This design was run with modified .lib files in place of the original ASAP7 PDK's. Gate delays, capacitances and power were changed (see the excerpt below), so these are not the results of the original ASAP7. The PDK's .lef, .gds and wire RC files are unchanged.

### config.mk
export PLATFORM = asap7
export DESIGN_NAME = diff_operator_multi
export DESIGN_NICKNAME = d
export VERILOG_FILES = /design/src/rtl/diff_operator_multi_pkg.sv /design/src/rtl/diff_operator_multi_sub.sv /design/src/rtl/diff_operator_multi.sv
export SDC_FILE = /design/constraint.sdc
export NUM_CORES = 1
export LEC_CHECK = 0
export ABC_AREA = 1
export BUFFER_PORTS_ARGS = -buffer_cell BUFx4_ASAP7_75t_R
export CAP_MARGIN = 15
export CORE_MARGIN = 1
export CORE_UTILIZATION = 64
export CORNER = WC
export DETAILED_ROUTE_END_ITERATION = 10
export GPL_TIMING_DRIVEN = 0
export PLACE_DENSITY_LB_ADDON = 0.2
export SYNTH_ARGS = -nofsm -noshare
export SYNTH_HDL_FRONTEND = slang
export SYNTH_HIERARCHICAL = 1
export SYNTH_MINIMUM_KEEP_SIZE = 0
export SYNTH_SLANG_ARGS = --single-unit
export WC_NLDM_LIB_FILES = /design/modified/asap7sc7p5t_AO_RVT_SS_nldm_211120.lib /design/modified/asap7sc7p5t_INVBUF_RVT_SS_nldm_220122.lib /design/modified/asap7sc7p5t_OA_RVT_SS_nldm_211120.lib /design/modified/asap7sc7p5t_SIMPLE_RVT_SS_nldm_211120.lib /design/modified/asap7sc7p5t_SEQ_RVT_SS_nldm_220123.lib
### constraint.sdc
# times in ps, capacitances in fF
create_clock -name clk -period 1645 [get_ports clk]
set_input_delay 82.25 -clock clk [delete_from_list [all_inputs] [get_ports clk]]
set_output_delay 82.25 -clock clk [all_outputs]
set_load 2 [all_outputs]
### src/rtl/diff_operator_multi_pkg.sv
// diff_operator_multi_pkg: shared operator types, constants and saturating subtract.
package diff_operator_multi_pkg;
    localparam int OUT_RES = 16;
    localparam int J = 7;
    typedef enum logic [1:0] {IDLE, CALC, CARRY, DONE} state_t;
    function automatic logic signed [63:0] sat_sub(input logic signed [63:0] a, input logic signed [63:0] b, input int w);
        logic signed [63:0] d, hi, lo;
        hi = (64'sd1 <<< (w - 1)) - 64'sd1;
        lo = -(64'sd1 <<< (w - 1));
        d = a - b;
        return d > hi ? hi : d < lo ? lo : d;
    endfunction
endpackage

### src/rtl/diff_operator_multi_sub.sv
// diff_stage_sub: OUT_RES-bit subtractor, wrapping by default or saturating with DIFF_OPERATOR_SAT_EN.
module diff_stage_sub #(
    parameter int W = 16
) (
    input  logic signed [W-1:0] a_i,
    input  logic signed [W-1:0] b_i,
    output logic signed [W-1:0] y_o
);
`ifdef DIFF_OPERATOR_SAT_EN
    import diff_operator_multi_pkg::*;
    assign y_o = W'(sat_sub(64'(a_i), 64'(b_i), W));
`else
    assign y_o = a_i - b_i;
`endif
endmodule

### src/rtl/diff_operator_multi.sv
// diff_operator_multi: ORDER-th backward difference across frames, one element per cycle.
// Optional saturation is selected by the DIFF_OPERATOR_SAT_EN macro.
module diff_operator_multi #(
    parameter int ROWS    = diff_operator_multi_pkg::J + 1,
    parameter int ORDER   = 1,
    parameter int OUT_RES = diff_operator_multi_pkg::OUT_RES
) (
    input  logic                      clk,
    input  logic                      reset_n,
    input  logic                      clear,
    input  logic                      in_valid,
    output logic                      in_ready,
    input  logic signed [OUT_RES-1:0] in [ROWS],
    output logic                      out_valid,
    output logic signed [OUT_RES-1:0] out [ROWS]
);
    import diff_operator_multi_pkg::*;
    localparam int RW = $clog2(ROWS);
    localparam int KW = ORDER > 1 ? $clog2(ORDER) : 1;
    state_t state_q;
    logic signed [OUT_RES-1:0] s_q [ROWS];
    logic signed [OUT_RES-1:0] out_q [ROWS];
    logic signed [OUT_RES-1:0] hist_q [ORDER];
    logic signed [OUT_RES-1:0] nh_q [ORDER];
    logic signed [OUT_RES-1:0] prev_q, a, b, d;
    logic [RW-1:0] r_q;
    logic [KW-1:0] k_q;
    logic out_valid_q, last_row, last_elem;
    // prev_q keeps the pre-difference value of the row just overwritten in place
    assign a = s_q[r_q];
    assign b = r_q == '0 ? hist_q[k_q] : prev_q;
    assign last_row = r_q == RW'(ROWS - 1);
    assign last_elem = last_row && k_q == KW'(ORDER - 1);
    assign in_ready = state_q == IDLE;
    assign out_valid = out_valid_q;
    assign out = out_q;
    diff_stage_sub #(.W(OUT_RES)) u_sub (.a_i(a), .b_i(b), .y_o(d));
    always_ff @(posedge clk or negedge reset_n) begin
        if (!reset_n) begin
            state_q <= IDLE;
            r_q <= '0;
            k_q <= '0;
            prev_q <= '0;
            out_valid_q <= 1'b0;
            for (int i = 0; i < ROWS; i++) begin
                s_q[i] <= '0;
                out_q[i] <= '0;
            end
            for (int i = 0; i < ORDER; i++) begin
                hist_q[i] <= '0;
                nh_q[i] <= '0;
            end
        end else begin
            out_valid_q <= 1'b0;
            if (clear) begin
                state_q <= IDLE;
                for (int i = 0; i < ORDER; i++) hist_q[i] <= '0;
            end else begin
                case (state_q)
                    IDLE: if (in_valid) begin
                        s_q <= in;
                        r_q <= '0;
                        k_q <= '0;
                        state_q <= CALC;
                    end
                    CALC: begin
                        s_q[r_q] <= d;
                        prev_q <= a;
                        if (last_row) nh_q[k_q] <= a;
                        r_q <= last_row ? '0 : r_q + 1'b1;
                        k_q <= last_row ? k_q + 1'b1 : k_q;
                        if (last_elem) state_q <= CARRY;
                    end
                    CARRY: begin
                        hist_q <= nh_q;
                        state_q <= DONE;
                    end
                    default: begin
                        out_q <= s_q;
                        out_valid_q <= 1'b1;
                        state_q <= IDLE;
                    end
                endcase
            end
        end
    end
endmodule

### asap7_excerpts/config.mk
# Some lines of asap7/config.mk
# A value set with ?= is a default, which the design's own settings replace.
export DONT_USE_CELLS          = *x1p*_ASAP7* *xp*_ASAP7*
export DONT_USE_CELLS          += SDF* ICG*
export PLACE_DENSITY ?= 0.60
export MIN_ROUTING_LAYER       ?= M2
export MIN_CLK_ROUTING_LAYER   ?= M4
export MAX_ROUTING_LAYER       ?= M7
### asap7_excerpts/tech.lef
# Some lines of asap7/lef/asap7_tech_1x_201209.lef
LAYER M1
  TYPE ROUTING ;
  DIRECTION VERTICAL ;
  PITCH 0.036 ;
  WIDTH 0.018 ;
END M1
LAYER M2
  TYPE ROUTING ;
  DIRECTION HORIZONTAL ;
  WIDTH 0.018 ;
  PITCH 0.045 0.036 ;
END M2
LAYER M3
  TYPE ROUTING ;
  DIRECTION VERTICAL ;
  PITCH 0.036 ;
  WIDTH 0.018 ;
END M3
LAYER M4
  TYPE ROUTING ;
  DIRECTION HORIZONTAL ;
  PITCH 0.048 ;
  WIDTH 0.024 ;
END M4
LAYER M5
  TYPE ROUTING ;
  DIRECTION VERTICAL ;
  PITCH 0.048 ;
  WIDTH 0.024 ;
END M5
LAYER M6
  TYPE ROUTING ;
  DIRECTION HORIZONTAL ;
  PITCH 0.064 ;
  WIDTH 0.032 ;
END M6
LAYER M7
  TYPE ROUTING ;
  DIRECTION VERTICAL ;
  PITCH 0.064 ;
  WIDTH 0.032 ;
  TYPE ROUTING ;
  DIRECTION VERTICAL ;
END M7
# Some lines of asap7/lef/asap7sc7p5t_28_R_1x_220121a.lef
SITE asap7sc7p5t
  CLASS CORE ;
  SIZE 0.054 BY 0.270 ;
END asap7sc7p5t
### asap7_excerpts/setRC.tcl
# Some lines of asap7/setRC.tcl
# Resistance in kohm and capacitance in fF, per um of wire. Final timing uses extracted values instead.
set_layer_rc -layer M2 -resistance 4.62311E-02 -capacitance 1.84542E-01
set_layer_rc -layer M3 -resistance 3.63251E-02 -capacitance 1.53955E-01
set_layer_rc -layer M4 -resistance 2.03083E-02 -capacitance 1.89434E-01
set_layer_rc -layer M5 -resistance 1.93005E-02 -capacitance 1.71593E-01
set_layer_rc -layer M6 -resistance 1.18619E-02 -capacitance 1.76146E-01
set_layer_rc -layer M7 -resistance 1.25311E-02 -capacitance 1.47030E-01
set_wire_rc -signal -resistance 3.23151E-02 -capacitance 1.73323E-01
set_wire_rc -clock -resistance 5.13971E-02 -capacitance 1.44549E-01
### asap7_excerpts/modified/cells.lib
/* modified .lib (not the original values) */
/* Excerpt of the modified library that the flow read. It holds, for a selection of cell families,
   the type with the most instances after synthesis (run 1). It also covers part of the worst setup
   path after layout (run 1). Some of that path's arcs have their delay table, with only the index
   points near the path's slews and loads. Of an arc's conditions, only those that set its delay on
   the path are kept. Further tables are examples, with their first few index points only. All files
   have the units and conditions of the first. Everything else is left out. */
/* /design/modified/asap7sc7p5t_AO_RVT_SS_nldm_211120.lib (modified) */
library (asap7sc7p5t_AO_RVT_SS_nldm_211120) {
  delay_model : table_lookup;
  capacitive_load_unit (1,ff);
  leakage_power_unit : "1pW";
  time_unit : "1ps";
  voltage_unit : "1V";
  input_threshold_pct_fall : 50;
  input_threshold_pct_rise : 50;
  nom_voltage : 0.63;
  output_threshold_pct_fall : 50;
  output_threshold_pct_rise : 50;
  slew_lower_threshold_pct_fall : 10;
  slew_lower_threshold_pct_rise : 10;
  slew_upper_threshold_pct_fall : 90;
  slew_upper_threshold_pct_rise : 90;
  lu_table_template (delay_template_7x7_x1) {
    variable_1 : input_net_transition;
    variable_2 : total_output_net_capacitance;
  }
  cell (AO21x1_ASAP7_75t_R) {
    area : 0.08748;
    leakage_power () {
      value : 1244.54;
    }
    pin (Y) {
      direction : output;
      function : "(A1 * A2) + (B)";
      timing () {
        related_pin : "A1";
        timing_sense : positive_unate;
        timing_type : combinational;
        cell_rise (delay_template_7x7_x1) {
          index_1 ("5, 10, 20");
          index_2 ("0.72, 1.44");
          values ( \
            "26.4928, 32.1303", \
            "27.8486, 33.4894", \
            "30.4707, 36.0747" \
          );
        }
      }
    }
    pin (A1) {
      direction : input;
      capacitance : 0.560812;
    }
    pin (A2) {
      direction : input;
      capacitance : 0.575795;
    }
    pin (B) {
      direction : input;
      capacitance : 0.576764;
    }
  }
}
/* /design/modified/asap7sc7p5t_INVBUF_RVT_SS_nldm_220122.lib (modified) */
library (asap7sc7p5t_INVBUF_RVT_SS_nldm_211120) {
  lu_table_template (delay_template_7x7_x1) {
    variable_1 : input_net_transition;
    variable_2 : total_output_net_capacitance;
  }
  cell (BUFx2_ASAP7_75t_R) {
    area : 0.0729;
    leakage_power () {
      value : 1603.02;
    }
    pin (Y) {
      direction : output;
      function : "A";
    }
    pin (A) {
      direction : input;
      capacitance : 0.36468;
    }
  }
  cell (BUFx6f_ASAP7_75t_R) {
    area : 0.1458;
    pin (Y) {
      direction : output;
      function : "A";
      timing () {
        related_pin : "A";
        timing_sense : positive_unate;
        timing_type : combinational;
        cell_rise (delay_template_7x7_x1) {
          index_1 ("20, 40");
          index_2 ("5.76, 11.52");
          values ( \
            "32.5327, 39.796", \
            "39.6886, 47.0566" \
          );
        }
      }
    }
    pin (A) {
      direction : input;
      capacitance : 0.805853;
    }
  }
  cell (INVx1_ASAP7_75t_R) {
    area : 0.04374;
    leakage_power () {
      value : 1103.17;
    }
    pin (Y) {
      direction : output;
      function : "!A";
      timing () {
        related_pin : "A";
        timing_sense : negative_unate;
        timing_type : combinational;
        cell_rise (delay_template_7x7_x1) {
          index_1 ("5, 10, 20, 40");
          index_2 ("0.72, 1.44, 2.88, 5.76");
          values ( \
            "11.6252, 17.1093, 27.9381, 49.5078", \
            "13.6954, 19.2174, 30.0586, 51.5977", \
            "17.7957, 23.4337, 34.2993, 55.813", \
            "23.5962, 31.3867, 43.1798, 64.7558" \
          );
        }
      }
    }
    pin (A) {
      direction : input;
      capacitance : 0.538252;
    }
  }
}
/* /design/modified/asap7sc7p5t_OA_RVT_SS_nldm_211120.lib (modified) */
library (asap7sc7p5t_OA_RVT_SS_nldm_211120) {
  lu_table_template (delay_template_7x7_x1) {
    variable_1 : input_net_transition;
    variable_2 : total_output_net_capacitance;
  }
  power_lut_template (power_template_7x7_x1) {
    variable_1 : input_transition_time;
    variable_2 : total_output_net_capacitance;
  }
  cell (OAI21x1_ASAP7_75t_R) {
    area : 0.11664;
    leakage_power () {
      value : 1718.29;
    }
    pin (Y) {
      direction : output;
      function : "(!A1 * !A2) + (!B)";
      timing () {
        related_pin : "B";
        timing_sense : negative_unate;
        timing_type : combinational;
        when : "(!A1 * A2)";
        cell_rise (delay_template_7x7_x1) {
          index_1 ("40, 80");
          index_2 ("1.44, 2.88");
          values ( \
            "14.6052, 18.9737", \
            "19.3167, 25.5313" \
          );
        }
      }
      internal_power () {
        related_pin : "B";
        when : "(!A1 * A2)";
        rise_power (power_template_7x7_x1) {
          index_1 ("5, 10");
          index_2 ("0.72, 1.44");
          values ( \
            "0.161394, 0.163413", \
            "0.158525, 0.16054" \
          );
        }
      }
    }
    pin (A1) {
      direction : input;
      capacitance : 0.740333;
    }
    pin (A2) {
      direction : input;
      capacitance : 0.629544;
    }
    pin (B) {
      direction : input;
      capacitance : 0.840643;
    }
  }
}
/* /design/modified/asap7sc7p5t_SIMPLE_RVT_SS_nldm_211120.lib (modified) */
library (asap7sc7p5t_SIMPLE_RVT_SS_nldm_211120) {
  lu_table_template (delay_template_7x7_x1) {
    variable_1 : input_net_transition;
    variable_2 : total_output_net_capacitance;
  }
  power_lut_template (power_template_7x7_x1) {
    variable_1 : input_transition_time;
    variable_2 : total_output_net_capacitance;
  }
  cell (AND2x2_ASAP7_75t_R) {
    area : 0.08748;
    leakage_power () {
      value : 1784.18;
    }
    pin (Y) {
      direction : output;
      function : "(A * B)";
    }
    pin (A) {
      direction : input;
      capacitance : 0.456446;
    }
    pin (B) {
      direction : input;
      capacitance : 0.500196;
    }
  }
  cell (AND3x1_ASAP7_75t_R) {
    area : 0.08748;
    pin (Y) {
      direction : output;
      function : "(A * B * C)";
      timing () {
        related_pin : "C";
        timing_sense : positive_unate;
        timing_type : combinational;
        cell_rise (delay_template_7x7_x1) {
          index_1 ("20, 40, 80, 160");
          index_2 ("2.88, 5.76");
          values ( \
            "40.714, 55.1375", \
            "43.5846, 58.01", \
            "48.56, 63.1381", \
            "56.0195, 70.7161" \
          );
        }
      }
    }
    pin (A) {
      direction : input;
      capacitance : 0.559641;
    }
    pin (B) {
      direction : input;
      capacitance : 0.521356;
    }
    pin (C) {
      direction : input;
      capacitance : 0.52055;
    }
  }
  cell (FAx1_ASAP7_75t_R) {
    area : 0.20412;
    leakage_power () {
      value : 2529.18;
    }
    pin (CON) {
      direction : output;
      function : "(!A * !B) + (!A * !CI) + (!B * !CI)";
      timing () {
        related_pin : "CI";
        timing_sense : negative_unate;
        timing_type : combinational;
        when : "(A * !B)";
        cell_fall (delay_template_7x7_x1) {
          index_1 ("10, 20, 40, 80");
          index_2 ("0.72, 1.44");
          values ( \
            "18.1599, 23.6452", \
            "20.9003, 26.348", \
            "26.6111, 32.1371", \
            "35.1841, 42.3868" \
          );
        }
      }
    }
    pin (SN) {
      direction : output;
      function : "(A * B * !CI) + (A * !B * CI) + (!A * B * CI) + (!A * !B * !CI)";
    }
    pin (A) {
      direction : input;
      capacitance : 1.79912;
    }
    pin (B) {
      direction : input;
      capacitance : 1.96855;
    }
    pin (CI) {
      direction : input;
      capacitance : 1.49383;
    }
  }
  cell (NAND2x1_ASAP7_75t_R) {
    area : 0.08748;
    leakage_power () {
      value : 989.303;
    }
    pin (Y) {
      direction : output;
      function : "(!A) + (!B)";
      timing () {
        related_pin : "B";
        timing_sense : negative_unate;
        timing_type : combinational;
        cell_rise (delay_template_7x7_x1) {
          index_1 ("10, 20, 40, 80, 160, 320");
          index_2 ("0.72, 1.44, 2.88, 5.76, 11.52");
          values ( \
            "13.263, 17.9676, 26.9448, 44.5971, 79.6368", \
            "16.6706, 21.2037, 30.2736, 48.0296, 83.0641", \
            "21.9502, 27.9183, 37.2614, 54.9369, 89.8778", \
            "29.2344, 37.3466, 49.9942, 69.1451, 104.062", \
            "39.2083, 50.4219, 67.9566, 94.2249, 133.342", \
            "53.6709, 68.3817, 91.9064, 128.05, 182.434" \
          );
        }
      }
      internal_power () {
        related_pin : "B";
        rise_power (power_template_7x7_x1) {
          index_1 ("5, 10, 20");
          index_2 ("0.72, 1.44");
          values ( \
            "0.082062, 0.0846288", \
            "0.0786918, 0.0819057", \
            "0.0760746, 0.0778082" \
          );
        }
      }
    }
    pin (A) {
      direction : input;
      capacitance : 0.712172;
    }
    pin (B) {
      direction : input;
      capacitance : 0.711822;
    }
  }
  cell (NOR2x1_ASAP7_75t_R) {
    area : 0.08748;
    leakage_power () {
      value : 1217.28;
    }
    pin (Y) {
      direction : output;
      function : "(!A * !B)";
      timing () {
        related_pin : "B";
        timing_sense : negative_unate;
        timing_type : combinational;
        cell_fall (delay_template_7x7_x1) {
          index_1 ("10, 20, 40");
          index_2 ("1.44, 2.88, 5.76");
          values ( \
            "12.4749, 18.1968, 29.4015", \
            "15.4248, 21.1266, 32.4085", \
            "20.6414, 27.1438, 38.4367" \
          );
        }
      }
    }
    pin (A) {
      direction : input;
      capacitance : 0.846185;
    }
    pin (B) {
      direction : input;
      capacitance : 0.860089;
    }
  }
  cell (OR2x2_ASAP7_75t_R) {
    area : 0.08748;
    leakage_power () {
      value : 1874.86;
    }
    pin (Y) {
      direction : output;
      function : "(A) + (B)";
      timing () {
        related_pin : "A";
        timing_sense : positive_unate;
        timing_type : combinational;
        cell_rise (delay_template_7x7_x1) {
          index_1 ("5, 10");
          index_2 ("1.44, 2.88");
          values ( \
            "27.8299, 33.4908", \
            "29.8389, 35.4944" \
          );
        }
      }
    }
    pin (A) {
      direction : input;
      capacitance : 0.406809;
    }
    pin (B) {
      direction : input;
      capacitance : 0.418666;
    }
  }
  cell (TIEHIx1_ASAP7_75t_R) {
    area : 0.04374;
    leakage_power () {
      value : 1.15109;
    }
    pin (H) {
      direction : output;
      function : "1";
    }
  }
  cell (XOR2x1_ASAP7_75t_R) {
    area : 0.17496;
    leakage_power () {
      value : 2690.07;
    }
    pin (Y) {
      direction : output;
      function : "(A * !B) + (!A * B)";
      timing () {
        related_pin : "A";
        timing_sense : positive_unate;
        timing_type : combinational;
        when : "!B";
        cell_rise (delay_template_7x7_x1) {
          index_1 ("40, 80");
          index_2 ("1.44, 2.88, 5.76");
          values ( \
            "48.257, 59.3691, 81.14", \
            "58.546, 69.6069, 91.3579" \
          );
        }
      }
    }
    pin (A) {
      direction : input;
      capacitance : 1.43573;
    }
    pin (B) {
      direction : input;
      capacitance : 1.44358;
    }
  }
}
/* /design/modified/asap7sc7p5t_SEQ_RVT_SS_nldm_220123.lib (modified) */
library (asap7sc7p5t_SEQ_RVT_SS_nldm_220123) {
  lu_table_template (delay_template_7x7) {
    variable_1 : input_net_transition;
    variable_2 : total_output_net_capacitance;
  }
  power_lut_template (passive_power_template_7x1) {
    variable_1 : input_transition_time;
  }
  cell (DFFASRHQNx1_ASAP7_75t_R) {
    area : 0.37908;
    leakage_power () {
      value : 6807.46;
    }
    pin (QN) {
      direction : output;
      function : "IQN";
      timing () {
        related_pin : "CLK";
        timing_sense : non_unate;
        timing_type : rising_edge;
        cell_rise (delay_template_7x7) {
          index_1 ("20, 40");
          index_2 ("0.72, 1.44");
          values ( \
            "93.9268, 103.385", \
            "101.98, 111.414" \
          );
        }
      }
    }
    pin (CLK) {
      direction : input;
      capacitance : 0.316807;
      internal_power () {
        when : "(!D * !RESETN * !SETN * !QN)";
        rise_power (passive_power_template_7x1) {
          index_1 ("5, 10");
          values ( \
            "0.154956, 0.153808" \
          );
        }
      }
    }
    pin (D) {
      direction : input;
      capacitance : 0.385302;
    }
    pin (RESETN) {
      direction : input;
      capacitance : 0.513938;
    }
    pin (SETN) {
      direction : input;
      capacitance : 0.749279;
    }
    ff (IQN,IQNN) {
      clear : "!SETN";
      clocked_on : "CLK";
      next_state : "!D";
      preset : "!RESETN";
    }
  }
}
The following results are with the modified .lib, not the original.
* Cells and area after synthesis (run 1), for the excerpt's cell types *
instances and area
  cell              count  total area (um^2)
  INVx1             431    18.852
  DFFASRHQNx1       311    117.894
  NAND2x1           304    26.594
  OAI21x1           285    33.242
  NOR2x1            228    19.945
  BUFx2             118    8.602
  AO21x1            103    9.010
  AND2x2            40     3.499
  BUFx6f            22     3.208
  AND3x1            14     1.225
  XOR2x1            4      0.700
  OR2x2             3      0.262
  FAx1              1      0.204
  TIEHIx1           1      0.044
  other types (21)  400    47.400
  all cells         2,265  290.681

* Cell delays on the worst setup path of the routed design (run 1) *
Extracted parasitics: loads include the wires, and delays are computed at the effective capacitance, not at the whole load.

launch
  kind = register to register
  launch clock arrival = 133.9 ps

arcs
  cell         timing arc  transitions  wire delay to the input (ps)  input transition (ps)  load capacitance (fF)  cell delay (ps)
  DFFASRHQNx1  CLK->QN     rise->rise   0.0                           22.6                   0.95                   98.0
  BUFx6f       A->Y        rise->rise   0.1                           38.4                   8.40                   42.1
  INVx2        A->Y        rise->fall   0.7                           29.9                   1.62                   18.1
  NAND2x1      B->Y        fall->rise   0.1                           18.2                   6.34                   50.0
  BUFx2        A->Y        rise->rise   1.9                           98.9                   9.47                   83.7
  OAI21x1      A2->Y       rise->fall   2.2                           84.0                   0.71                   16.9
  OAI21x1      A2->Y       fall->rise   0.1                           17.6                   0.86                   13.0
  AND2x2       B->Y        rise->rise   0.1                           19.1                   2.11                   26.7
  INVx1        A->Y        rise->fall   0.2                           17.7                   1.57                   19.9
  INVx1        A->Y        fall->rise   0.1                           23.6                   1.51                   25.3
  NAND2x2      B->Y        rise->fall   0.1                           32.7                   1.87                   16.8
  INVx1        A->Y        fall->rise   0.2                           18.1                   1.59                   23.7
  FAx1         CI->CON     rise->fall   0.1                           32.8                   1.41                   29.8
  OAI21x1      B->Y        fall->rise   0.1                           46.7                   2.03                   17.2
  NOR2x1       B->Y        rise->fall   0.4                           28.8                   2.83                   23.5
  OAI21x1      A1->Y       fall->rise   0.1                           30.6                   4.02                   29.7
  XOR2x1       A->Y        rise->rise   0.4                           48.0                   1.79                   52.9
  AND3x1       C->Y        rise->rise   0.5                           46.1                   4.04                   49.8
  INVx1        A->Y        rise->fall   0.9                           52.7                   8.22                   72.8
  NAND2x1      B->Y        fall->rise   0.9                           109.3                  0.89                   35.1
  OA21x2       A2->Y       rise->rise   0.1                           39.6                   0.61                   25.4
  BUFx3        A->Y        rise->rise   0.0                           9.9                    0.44                   22.6

at the end point
  data arrival time = 936.1 ps
  required time = 1,738.4 ps
  path slack = 802.3 ps

The following results are with the modified .lib, not the original.
==> flow_metrics.env, run 1 <==
export IMPL_yosys_warnings=33
export IMPL_slew_at_the_pin_closest_to_its_max_slew_limit_ps=205.3
export IMPL_synth_seq_area_share=0.4056
export IMPL_synth_top_cell_by_area="DFFASRHQNx1_ASAP7_75t_R"
export IMPL_critical_path_type="flop to flop"
export IMPL_report_final_setup_viol=0
export IMPL_vias=21720
export IMPL_cts_setup_buffers=0
export IMPL_area_growth_syn_to_layout_pct=19.06
export IMPL_ctsLongestPathBuffers=3
export IMPL_worstHoldStart="in[123]"
export IMPL_slew_limit_headroom=0.3584
export IMPL_cp_required_ps=1738
export IMPL_cp_end_kind="flop"
export IMPL_syn_cell_area_sq_um=290.7
export IMPL_syn_inst=2265
export IMPL_cp_max_fo=10
export IMPL_htreeDepth=1
export IMPL_routed_wl_mm=7.724
export IMPL_grt_pass1_wl_mm=11.44
export IMPL_synthesis_area_per_instance_sq_um=0.1283
export IMPL_final_area_sq_um=346.1
export IMPL_clk_transition_reported_paths_ps=24
export IMPL_outcome="finished clean"
export IMPL_hpwl_mm=6.082
export IMPL_ys_seq_elements=311
export IMPL_post_detailed_route_count_of_antenna_violating_nets=0
export IMPL_hold_class="input port to flop"
export IMPL_drive_above_1_share=0.2727
export IMPL_setup_tns_final_ps=0
export IMPL_grt_use_total=0.1714
export IMPL_final_max_slew_viol_count=0
export IMPL_grt_max_degree=116
export IMPL_ys_types=35
export IMPL_hold_viol_final=0
export IMPL_final_wtd_congestion=0.6433
export IMPL_fin_crit_sh=0.5123
export IMPL_tritoncts_num_sinks=311
export IMPL_worst_skew_pair_late_latency_ps=137
export IMPL_grt_pass1_vias=20050
export IMPL_grt_overflow_total=0
export IMPL_fp_dieArea_sq_um=543.4
export IMPL_grt_setup_unrepaired="no"
export IMPL_placedCellCount=2993
export IMPL_critical_path_startpoint_type="flop"
export IMPL_port_buffer_count=260
export IMPL_skew_ps=13.74
export IMPL_yosys_top_cells_area="DFFASRHQNx1_ASAP7_75t_R 41%, OAI21x1_ASAP7_75t_R 11%, NAND2x1_ASAP7_75t_R 9.1%"
export IMPL_numCtsBuffers=22
export IMPL_placeableCoreArea_sq_um=448.1
export IMPL_final_util=0.7724
export IMPL_final_layout_net_count=2999
export IMPL_clock_tree_from_tritoncts="built"
export IMPL_remaining_drc_errors=0
export IMPL_floorplan_rows=78
export IMPL_final_cell_count_no_fill=3038
export IMPL_area_share_of_the_largest_cell_type_after_synthesis=0.4056
export IMPL_routedWlPerCell_microns=2.542
export IMPL_critical_path_startpoint="r_q[1]"
export IMPL_finalCriticalPeriod_ps=842.7
export IMPL_leakagePower_nw=3757
export IMPL_fp_dieH_microns=23.31
export IMPL_m3WireLength_mm=3.907
export IMPL_num_antenna_cells=0
export IMPL_boundaryPins=262
export IMPL_die_width_microns=23.31
export IMPL_wl_m4_mm=1.201
export IMPL_drt_pre_antenna_iters=4
export IMPL_arrival_ps=936
export IMPL_drt_vias_per_instance=7.149
export IMPL_power_per_cell_area_nw_per_um2=2644
export IMPL_initial_utilization=0.6487
export IMPL_wirelength_m2_mm=2.279
export IMPL_max_fclk_mhz=1187
export IMPL_worst_r2r_startpoint="r_q[1]"
export IMPL_vdd_ir_drop_worst_uv=1545
export IMPL_postPlaceCellArea_sq_um=336.2
export IMPL_dr_first_iter_drc_count=440
export IMPL_drv_cap=0
export IMPL_ctsRootBufferMaster="BUFx8_ASAP7_75t_R"
cell usage after synthesis:
cell type	n
OAI22x1_ASAP7_75t_R	92
NOR2x1_ASAP7_75t_R	228
INVx2_ASAP7_75t_R	17
INVx3_ASAP7_75t_R	2
NAND2x2_ASAP7_75t_R	23
XNOR2x2_ASAP7_75t_R	1
TIEHIx1_ASAP7_75t_R	1
BUFx12f_ASAP7_75t_R	9
OR2x2_ASAP7_75t_R	3
NOR3x1_ASAP7_75t_R	4
AND2x2_ASAP7_75t_R	40
OA21x2_ASAP7_75t_R	128
INVx4_ASAP7_75t_R	2
FAx1_ASAP7_75t_R	1
AND3x1_ASAP7_75t_R	14
BUFx4f_ASAP7_75t_R	12
NOR2x2_ASAP7_75t_R	9
XOR2x1_ASAP7_75t_R	4
OA31x2_ASAP7_75t_R	6
INVx5_ASAP7_75t_R	1
INVx1_ASAP7_75t_R	431
BUFx4_ASAP7_75t_R	1
XOR2x2_ASAP7_75t_R	2
DFFASRHQNx1_ASAP7_75t_R	311
OR3x1_ASAP7_75t_R	2
AOI21x1_ASAP7_75t_R	1
BUFx6f_ASAP7_75t_R	22
OAI21x1_ASAP7_75t_R	285
XNOR2x1_ASAP7_75t_R	1
NAND2x1_ASAP7_75t_R	304
NAND3x1_ASAP7_75t_R	4
BUFx3_ASAP7_75t_R	80
AND2x4_ASAP7_75t_R	3
AO21x1_ASAP7_75t_R	103
BUFx2_ASAP7_75t_R	118
final cells by class:
class | instances | area (sq um)
Clock buffer | 32 | 8.631
Fill cell | 2249 | 102.0
Inverter | 453 | 20.27
Sequential cell | 311 | 117.9
Clock inverter | 8 | 0.7582
Tie cell | 311 | 13.60
Multi-Input combinational cell | 1258 | 129.8
Buffer | 242 | 22.67
Tap cell | 156 | 4.549
Timing Repair Buffer | 267 | 27.89
path summary, 6_finish.rpt:
kind | slack, ps | cells after the start | endpoint
max reg2reg | 802 | 21 | s_q[54]
min reg2reg | 81 | 1 | hist_q[13]
max | 802 | 21 | s_q[54]
min | 1 | 5 | s_q[123]
max in group asynchronous | 1522 | 4 | out[96]
min in group asynchronous | 17 | 4 | s_q[8]
registers in the layout, indices dropped and copies added, names as in the netlist:
name / cells
nh_q: 16
state_q: 2
out_valid: 1
k_q: 1
out: 128
s_q: 128
prev_q: 16
hist_q: 16
r_q: 3
cell usage in the layout, fill, tap and decap left out, types with 2 or more instances in the layout:
cell                     instances
AND2x2_ASAP7_75t_R              40
AND2x4_ASAP7_75t_R               3
AND3x1_ASAP7_75t_R              14
AO21x1_ASAP7_75t_R             103
BUFx12f_ASAP7_75t_R              9
BUFx16f_ASAP7_75t_R             21
BUFx2_ASAP7_75t_R              122
BUFx24_ASAP7_75t_R               3
BUFx3_ASAP7_75t_R               80
BUFx4_ASAP7_75t_R              260
BUFx4f_ASAP7_75t_R              19
BUFx6f_ASAP7_75t_R              22
BUFx8_ASAP7_75t_R                4
DFFASRHQNx1_ASAP7_75t_R        311
INVx1_ASAP7_75t_R              431
INVx2_ASAP7_75t_R               23
INVx3_ASAP7_75t_R                2
INVx4_ASAP7_75t_R                3
NAND2x1_ASAP7_75t_R            304
NAND2x2_ASAP7_75t_R             23
NAND3x1_ASAP7_75t_R              4
NOR2x1_ASAP7_75t_R             228
NOR2x2_ASAP7_75t_R               9
NOR3x1_ASAP7_75t_R               4
OA21x2_ASAP7_75t_R             128
OA31x2_ASAP7_75t_R               6
OAI21x1_ASAP7_75t_R            285
OAI22x1_ASAP7_75t_R             92
OR2x2_ASAP7_75t_R                3
OR3x1_ASAP7_75t_R                2
TIEHIx1_ASAP7_75t_R            311
XOR2x1_ASAP7_75t_R               4
XOR2x2_ASAP7_75t_R               2
worst max-delay path: stages (launching register included):
cell                     delay, ps
DFFASRHQNx1_ASAP7_75t_R         98
BUFx6f_ASAP7_75t_R              42
INVx2_ASAP7_75t_R               18
NAND2x1_ASAP7_75t_R             50
BUFx2_ASAP7_75t_R               84
OAI21x1_ASAP7_75t_R             17
OAI21x1_ASAP7_75t_R             13
AND2x2_ASAP7_75t_R              27
INVx1_ASAP7_75t_R               20
INVx1_ASAP7_75t_R               25
NAND2x2_ASAP7_75t_R             17
INVx1_ASAP7_75t_R               24
FAx1_ASAP7_75t_R                30
OAI21x1_ASAP7_75t_R             17
NOR2x1_ASAP7_75t_R              23
OAI21x1_ASAP7_75t_R             30
XOR2x1_ASAP7_75t_R              53
AND3x1_ASAP7_75t_R              50
INVx1_ASAP7_75t_R               73
NAND2x1_ASAP7_75t_R             35
OA21x2_ASAP7_75t_R              25
BUFx3_ASAP7_75t_R               23
routing by layer:
layer / share of wire / vias to the layer above / track usage
M3: 0.51 / 1946 / 0.3632
M7: 0 / - / 0
M5: 0.043 / 4 / 0.04215
M6: 0.00065 / 0 / 0
M1: - / 7730 / -
M4: 0.16 / 272 / 0.05652
M2: 0.30 / 11770 / 0.3785
cells by family after synthesis:
group,synth area share
other,0.0001505
adders and majority gates,0.0007022
buffers and inverters,0.1477
DFF,0.4056
and+or+nand+nor,0.1998
AOI/OAI and AO/OA,0.2414
xor gates and xnor gates,0.004665
repair_timing:
item,CTS,global route
setup endpoints to repair,0,0
hold buffers,5,0
hold endpoints to repair,97,0
per-stage QoR:
stage / hold slack (ps) / power (W) / setup WS (ps)
finish: 1.496 / 0.0009151 / 802.3
global route: 1.493 / 0.0009511 / 780.1
CTS: 1.014 / 0.0009093 / 820.9
detailed placement: 83.21 / 0.0007979 / 831.0
global placement: 82.15 / 0.0007882 / 843.7
floorplan: 49.48 / 0.0006526 / 956.6
where the power goes:
part	total, W	switching, W	internal, W
Sequential	0.000264	0.0000560	0.000206
Clock	0.000110	0.0000532	0.0000571
Combinational	0.000541	0.000339	0.000200
(Power assumes the default switching activity.)
==> inputs of run 2 (changes only) <==
--- a/config.mk
+++ b/config.mk
@@ -9,7 +9,7 @@
 export BUFFER_PORTS_ARGS = -buffer_cell BUFx4_ASAP7_75t_R
 export CAP_MARGIN = 15
 export CORE_MARGIN = 1
-export CORE_UTILIZATION = 64
+export CORE_UTILIZATION = 60
 export CORNER = WC
 export DETAILED_ROUTE_END_ITERATION = 10
 export GPL_TIMING_DRIVEN = 0
==> constraint.sdc (replaced) <==
# times in ps, capacitances in fF
create_clock -name clk -period 841 [get_ports clk]
set_input_delay 42.05 -clock clk [delete_from_list [all_inputs] [get_ports clk]]
set_output_delay 42.05 -clock clk [all_outputs]
set_load 2 [all_outputs]
The following results are with the modified .lib, not the original.
==> flow_metrics.env, run 2 (synthesis gave the netlist of run 1 again) <==
export IMPL_num_antenna_cells=0
export IMPL_crit_chain="BUFx6f > BUFx3 > BUFx2 > OAI21x1 > NOR2x1 > OAI21x1 > AND2x2 > INVx1 > INVx1 > NAND2x2 > INVx1 > FAx1 > OAI21x1 > NOR2x1 > OAI21x1 > XOR2x1 > AND3x1 > INVx2 > NAND2x1 > OA21x2 > BUFx2"
export IMPL_initial_utilization=0.6048
export IMPL_vias=22420
export IMPL_most_common_cell_after_layout_fill_and_taps_aside="INVx1_ASAP7_75t_R"
export IMPL_tritoncts_num_sinks=311
export IMPL_floorplan_rows=81
export IMPL_port_buffer_count=260
export IMPL_final_area_sq_um=355.4
export IMPL_setup_tns_final_ps=0
export IMPL_slew_limit_headroom=0.3411
export IMPL_leakagePower_nw=3853
export IMPL_grt_max_degree=107
export IMPL_outcome="finished clean"
export IMPL_cp_max_fo=10
export IMPL_worst_r2r_startpoint="r_q[0]"
export IMPL_worstHoldStart="in[96]"
export IMPL_htreeDepth=1
export IMPL_critical_path_startpoint_type="flop"
export IMPL_placeableCoreArea_sq_um=480.7
export IMPL_critPathMostFrequentCell="OAI21x1_ASAP7_75t_R"
export IMPL_drt_pre_antenna_iters=4
export IMPL_fp_dieH_microns=24.01
export IMPL_final_max_slew_viol_count=0
export IMPL_wl_m4_mm=1.160
export IMPL_hpwl_mm=6.143
export IMPL_numCtsBuffers=21
export IMPL_clock_tree_from_tritoncts="built"
export IMPL_fin_crit_sh=0.9668
export IMPL_grt_overflow_total=0
export IMPL_die_width_microns=24.01
export IMPL_postPlaceCellArea_sq_um=336.7
export IMPL_hold_class="input port to flop"
export IMPL_grt_pass1_wl_mm=11.73
export IMPL_timing_critical_path_slowest_cell_delay_ps=102
export IMPL_critical_path_depth=21
export IMPL_worst_r2r_path_depth=21
export IMPL_finalCriticalPeriod_ps=813.1
export IMPL_clk_transition_reported_paths_ps=21
export IMPL_worst_skew_pair_late_latency_ps=134
export IMPL_cp_required_ps=934
export IMPL_cts_setup_buffers=0
export IMPL_remaining_drc_errors=0
export IMPL_arrival_ps=906
export IMPL_timing_hold_worst_path_depth=5
export IMPL_ctsLongestPathBuffers=3
export IMPL_final_layout_net_count=3139
export IMPL_drive_above_1_share=0.3058
export IMPL_report_final_setup_viol=0
export IMPL_max_fclk_mhz=1230
export IMPL_routed_wl_mm=7.952
export IMPL_boundaryPins=262
export IMPL_grt_use_total=0.1636
export IMPL_critical_path_type="flop to flop"
export IMPL_ctsRootBufferMaster="BUFx8_ASAP7_75t_R"
export IMPL_m3WireLength_mm=4.068
export IMPL_critPathSlowestCell="DFFASRHQNx1_ASAP7_75t_R"
export IMPL_cp_end_kind="flop"
export IMPL_grt_pass1_vias=20410
export IMPL_power_per_cell_area_nw_per_um2=5011
export IMPL_grt_setup_unrepaired="no"
export IMPL_slew_at_the_pin_closest_to_its_max_slew_limit_ps=210.9
export IMPL_layout_cells_most_common_list="430 x INVx1_ASAP7_75t_R, 311 x DFFASRHQNx1_ASAP7_75t_R, 311 x TIEHIx1_ASAP7_75t_R, 304 x NAND2x1_ASAP7_75t_R, 285 x OAI21x1_ASAP7_75t_R"
export IMPL_hold_viol_final=0
export IMPL_final_wtd_congestion=0.6188
export IMPL_fp_dieArea_sq_um=576.5
export IMPL_post_detailed_route_count_of_antenna_violating_nets=0
export IMPL_vdd_ir_drop_worst_uv=3480
export IMPL_dr_first_iter_drc_count=443
export IMPL_drv_cap=0
export IMPL_cp_top_family="buffers and inverters"
export IMPL_wirelength_m2_mm=2.443
export IMPL_skew_ps=13.95
export IMPL_routedWlPerCell_microns=2.501
export IMPL_area_growth_syn_to_layout_pct=22.26
export IMPL_cp_num_buf_inv=8
export IMPL_critical_path_startpoint="r_q[0]"
export IMPL_drt_vias_per_instance=7.052
[run 2: cell types whose count changed in the layout (fill, tap and decap cells not counted)]
cell                      previous run  this run
CKINVDCx5p33_ASAP7_75t_R             1         0
INVx2_ASAP7_75t_R                   23        24
BUFx4f_ASAP7_75t_R                  19        15
INVx4_ASAP7_75t_R                    3         2
BUFx16f_ASAP7_75t_R                 21        20
BUFx2_ASAP7_75t_R                  122       266
INVx1_ASAP7_75t_R                  431       430
BUFx8_ASAP7_75t_R                    4         3
[run 2: repair_timing]
action,4_1_cts,5_1_grt
hold buffers,137,8
endpoints found under the hold margin,348,8
setup endpoints to repair,0,5
resized for setup,0,1
[run 2: final timing paths]
path / end / slack [ps]
hold / removal: s_q[96] / 2
hold reg to reg: hist_q[13] / 79
min in group asynchronous: out[22] / 3
max in group asynchronous: out[118] / 570
setup reg to reg: s_q[102] / 28
setup / recovery: s_q[102] / 28
[run 2: cell type report]
type                    count  area, sq um
repair buffers            408        38.32
clock inverters             6       0.3499
inverters                 453        20.28
clock buffers              29        7.742
plain buffers             242        22.67
tie cells                 311        13.60
flip-flops and latches    311        117.9
fillers                  2377        125.3
well taps                 162        4.724
multi-input cells        1258        129.8
[run 2: tightest hold or removal path, cell delays in order]
cell,delay [ps]
BUFx4_ASAP7_75t_R,37
INVx1_ASAP7_75t_R,22
OAI22x1_ASAP7_75t_R,10
OA21x2_ASAP7_75t_R,23
BUFx2_ASAP7_75t_R,26
[run 2: where the power goes]
part / internal (W) / switching, W
logic: 0.000396 / 0.000669
registers: 0.000404 / 0.000110
clock network: 0.0000998 / 0.0000989
[run 2: metrics by stage]
| stage | total power, W | utilization | worst slack, ps | instances | hold WS, ps |
|---|---|---|---|---|---|
| 3_3_place_gp | 0.001542 | 0.6980 | 28.99 | 2997 | 76.13 |
| 5_1_grt | 0.001848 | 0.7394 | 3.932 | 3180 | 0.3658 |
| 3_5_place_dp | 0.001560 | 0.7005 | 19.62 | 3000 | 40.68 |
| 4_1_cts | 0.001766 | 0.7381 | 12.86 | 3172 | 0.1015 |
| 2_1_floorplan | 0.001273 | - | 152.6 | 2575 | 9.283 |
| 6_report | 0.001781 | 0.7394 | 27.92 | 3180 | 1.891 |
[run 2: metal layers]
metal / global-route usage / part of all wire / up-vias
M1: - / - / 8007
M2: 0.3610 / 0.31 / 12170
M3: 0.3516 / 0.51 / 1977
M4: 0.04782 / 0.15 / 267
M5: 0.03856 / 0.035 / 2
M6: 0 / 0.00025 / 0
M7: 0 / 0 / -
==> inputs of run 3 (changes only) <==
--- a/config.mk
+++ b/config.mk
@@ -14,6 +14,8 @@
 export DETAILED_ROUTE_END_ITERATION = 10
 export GPL_TIMING_DRIVEN = 0
 export PLACE_DENSITY_LB_ADDON = 0.2
+export RECOVER_POWER = 100
+export SKIP_LAST_GASP = 1
 export SYNTH_ARGS = -nofsm -noshare
 export SYNTH_HDL_FRONTEND = slang
 export SYNTH_HIERARCHICAL = 1
The following results are with the modified .lib, not the original.
==> flow_metrics.env, run 3 (synthesis gave the netlist of run 1 again) <==
export IMPL_worst_r2r_path_depth=23
export IMPL_drive_above_1_share=0.2999
export IMPL_rrSetupSlack_ps=26
export IMPL_final_hold_worst_slack_ps=-0.5707
export IMPL_cp_num_buf_inv=8
export IMPL_hpwl_mm=6.143
export IMPL_vdd_ir_drop_worst_uv=3409
export IMPL_drt_vias_per_instance=7.045
export IMPL_slew_at_the_pin_closest_to_its_max_slew_limit_ps=657.9
export IMPL_dr_first_iter_drc_count=479
export IMPL_power_per_cell_area_nw_per_um2=5017
export IMPL_vias=22400
export IMPL_cp_max_fo=10
export IMPL_die_width_microns=24.01
export IMPL_setup_tns_final_ps=0
export IMPL_grt_use_total=0.1636
export IMPL_finalCriticalPeriod_ps=815.2
export IMPL_cts_setup_buffers=0
export IMPL_clk_transition_reported_paths_ps=20
export IMPL_timing_critical_path_slowest_cell_delay_ps=102
export IMPL_worst_r2r_startpoint="r_q[0]"
export IMPL_floorplan_rows=81
export IMPL_port_buffer_count=260
export IMPL_drt_pre_antenna_iters=4
export IMPL_hold_viol_final=9
export IMPL_remaining_drc_errors=0
export IMPL_num_antenna_cells=0
export IMPL_final_wtd_congestion=0.6188
export IMPL_arrival_ps=908
export IMPL_grt_max_degree=107
export IMPL_cp_required_ps=934
export IMPL_clock_tree_from_tritoncts="built"
export IMPL_layout_cells_most_common_list="435 x INVx1_ASAP7_75t_R, 337 x BUFx2_ASAP7_75t_R, 315 x NAND2x1_ASAP7_75t_R, 311 x DFFASRHQNx1_ASAP7_75t_R, 311 x TIEHIx1_ASAP7_75t_R"
export IMPL_final_layout_net_count=3139
export IMPL_placeableCoreArea_sq_um=480.7
export IMPL_violations_in_the_final_reports="hold timing, slew limit"
export IMPL_crit_chain="BUFx6f > BUFx3 > BUFx2 > OAI21x1 > NOR2x1 > OAI21x1 > AND2x2 > INVx1 > INVx1 > NAND2x2 > INVx1 > FAx1 > OAI21x1 > NOR2x1 > OAI21x1 > NOR2x1 > OAI21x1 > INVx2 > NOR2x2 > NAND2x1 > NAND2x1 > OA21x2 > BUFx3"
export IMPL_initial_utilization=0.6048
export IMPL_area_growth_syn_to_layout_pct=20.86
export IMPL_grt_pass1_vias=20410
export IMPL_max_fclk_mhz=1227
export IMPL_drv_cap=0
export IMPL_grt_overflow_total=0
export IMPL_numCtsBuffers=21
export IMPL_fp_dieH_microns=24.01
export IMPL_critical_path_startpoint_type="flop"
export IMPL_final_max_slew_viol_count=298
export IMPL_tritoncts_num_sinks=311
export IMPL_post_detailed_route_count_of_antenna_violating_nets=0
export IMPL_boundaryPins=262
export IMPL_critPathSlowestCell="DFFASRHQNx1_ASAP7_75t_R"
export IMPL_critical_path_depth=23
export IMPL_cp_top_family="buffers and inverters"
export IMPL_routed_wl_mm=7.958
export IMPL_skew_ps=13.04
export IMPL_worst_skew_pair_late_latency_ps=133
export IMPL_critPathMostFrequentCell="OAI21x1_ASAP7_75t_R"
export IMPL_report_final_setup_viol=0
export IMPL_fin_crit_sh=0.9693
export IMPL_ctsRootBufferMaster="BUFx8_ASAP7_75t_R"
export IMPL_outcome="finished, violations left"
export IMPL_critical_path_type="flop to flop"
export IMPL_grt_setup_unrepaired="no"
export IMPL_routedWlPerCell_microns=2.503
export IMPL_fp_dieArea_sq_um=576.5
export IMPL_slew_limit_headroom=-1.056
export IMPL_hold_class="input port to async pin"
export IMPL_leakagePower_nw=3734
export IMPL_worst_r2r_endpoint="s_q[14]"
export IMPL_most_common_cell_after_layout_fill_and_taps_aside="INVx1_ASAP7_75t_R"
export IMPL_grt_pass1_wl_mm=11.73
export IMPL_htreeDepth=1
export IMPL_cp_end_kind="flop"
export IMPL_ctsLongestPathBuffers=3
-- run 3: timing repair --
| action | CTS | global route |
|---|---|---|
| resized for setup | 0 | 1 |
| hold endpoints to repair | 348 | 8 |
| setup endpoints to repair | 0 | 5 |
| hold buffers | 137 | 8 |
-- run 3: worst max path at each step --
stage	start	end	slack [ps]
floorplan	r_q[0]	s_q[102]	153
global placement	r_q[0]	s_q[102]	29
detailed placement	r_q[1]	s_q[102]	20
CTS	r_q[0]	s_q[102]	13
global route	r_q[0]	s_q[14]	3
finish	r_q[0]	s_q[14]	26
-- run 3: stage by stage --
step           cells  setup WS, ps  utilization  power, W  cell area, sq um
2_1_floorplan   2575         152.6            -  0.001273             304.2
3_3_place_gp    2997         28.99       0.6980  0.001542             335.5
3_5_place_dp    3000         19.62       0.7005  0.001560             336.7
4_1_cts         3172         12.86       0.7381  0.001766             354.8
5_1_grt         3180         3.482       0.7309  0.001830             351.3
6_report        3180         25.82       0.7309  0.001762             351.3
-- run 3: worst min-delay path, stage by stage --
cell and delay (ps):
BUFx2_ASAP7_75t_R 20, BUFx2_ASAP7_75t_R 25, BUFx4_ASAP7_75t_R 33, BUFx2_ASAP7_75t_R 62
-- run 3: power by group --
part | leakage (nW) | internal, W | switching [W]
clock network | 147 | 0.0000998 | 0.0000985
logic | 2320 | 0.000386 | 0.000661
registers | 1260 | 0.000404 | 0.000110
total | 3730 | 0.000890 | 0.000869
-- run 3: cell type report --
cell class / instances / area, sq um
Tie cell: 311 / 13.60
Tap cell: 162 / 4.724
Timing Repair Buffer: 408 / 37.32
Fill cell: 2442 / 129.4
Clock inverter: 6 / 0.3499
Multi-Input combinational cell: 1258 / 129.0
Inverter: 453 / 20.16
Sequential cell: 311 / 117.9
Buffer: 242 / 20.51
Clock buffer: 29 / 7.742
-- run 3: per-layer routing --
metal / vias up / GRT usage / wire length (microns)
M7: - / 0 / 0
M6: 0 / 0 / 1
M5: 2 / 0.03856 / 271
M4: 254 / 0.04782 / 1145
M3: 1952 / 0.3516 / 4074
M2: 12190 / 0.3610 / 2464
M1: 8008 / - / -
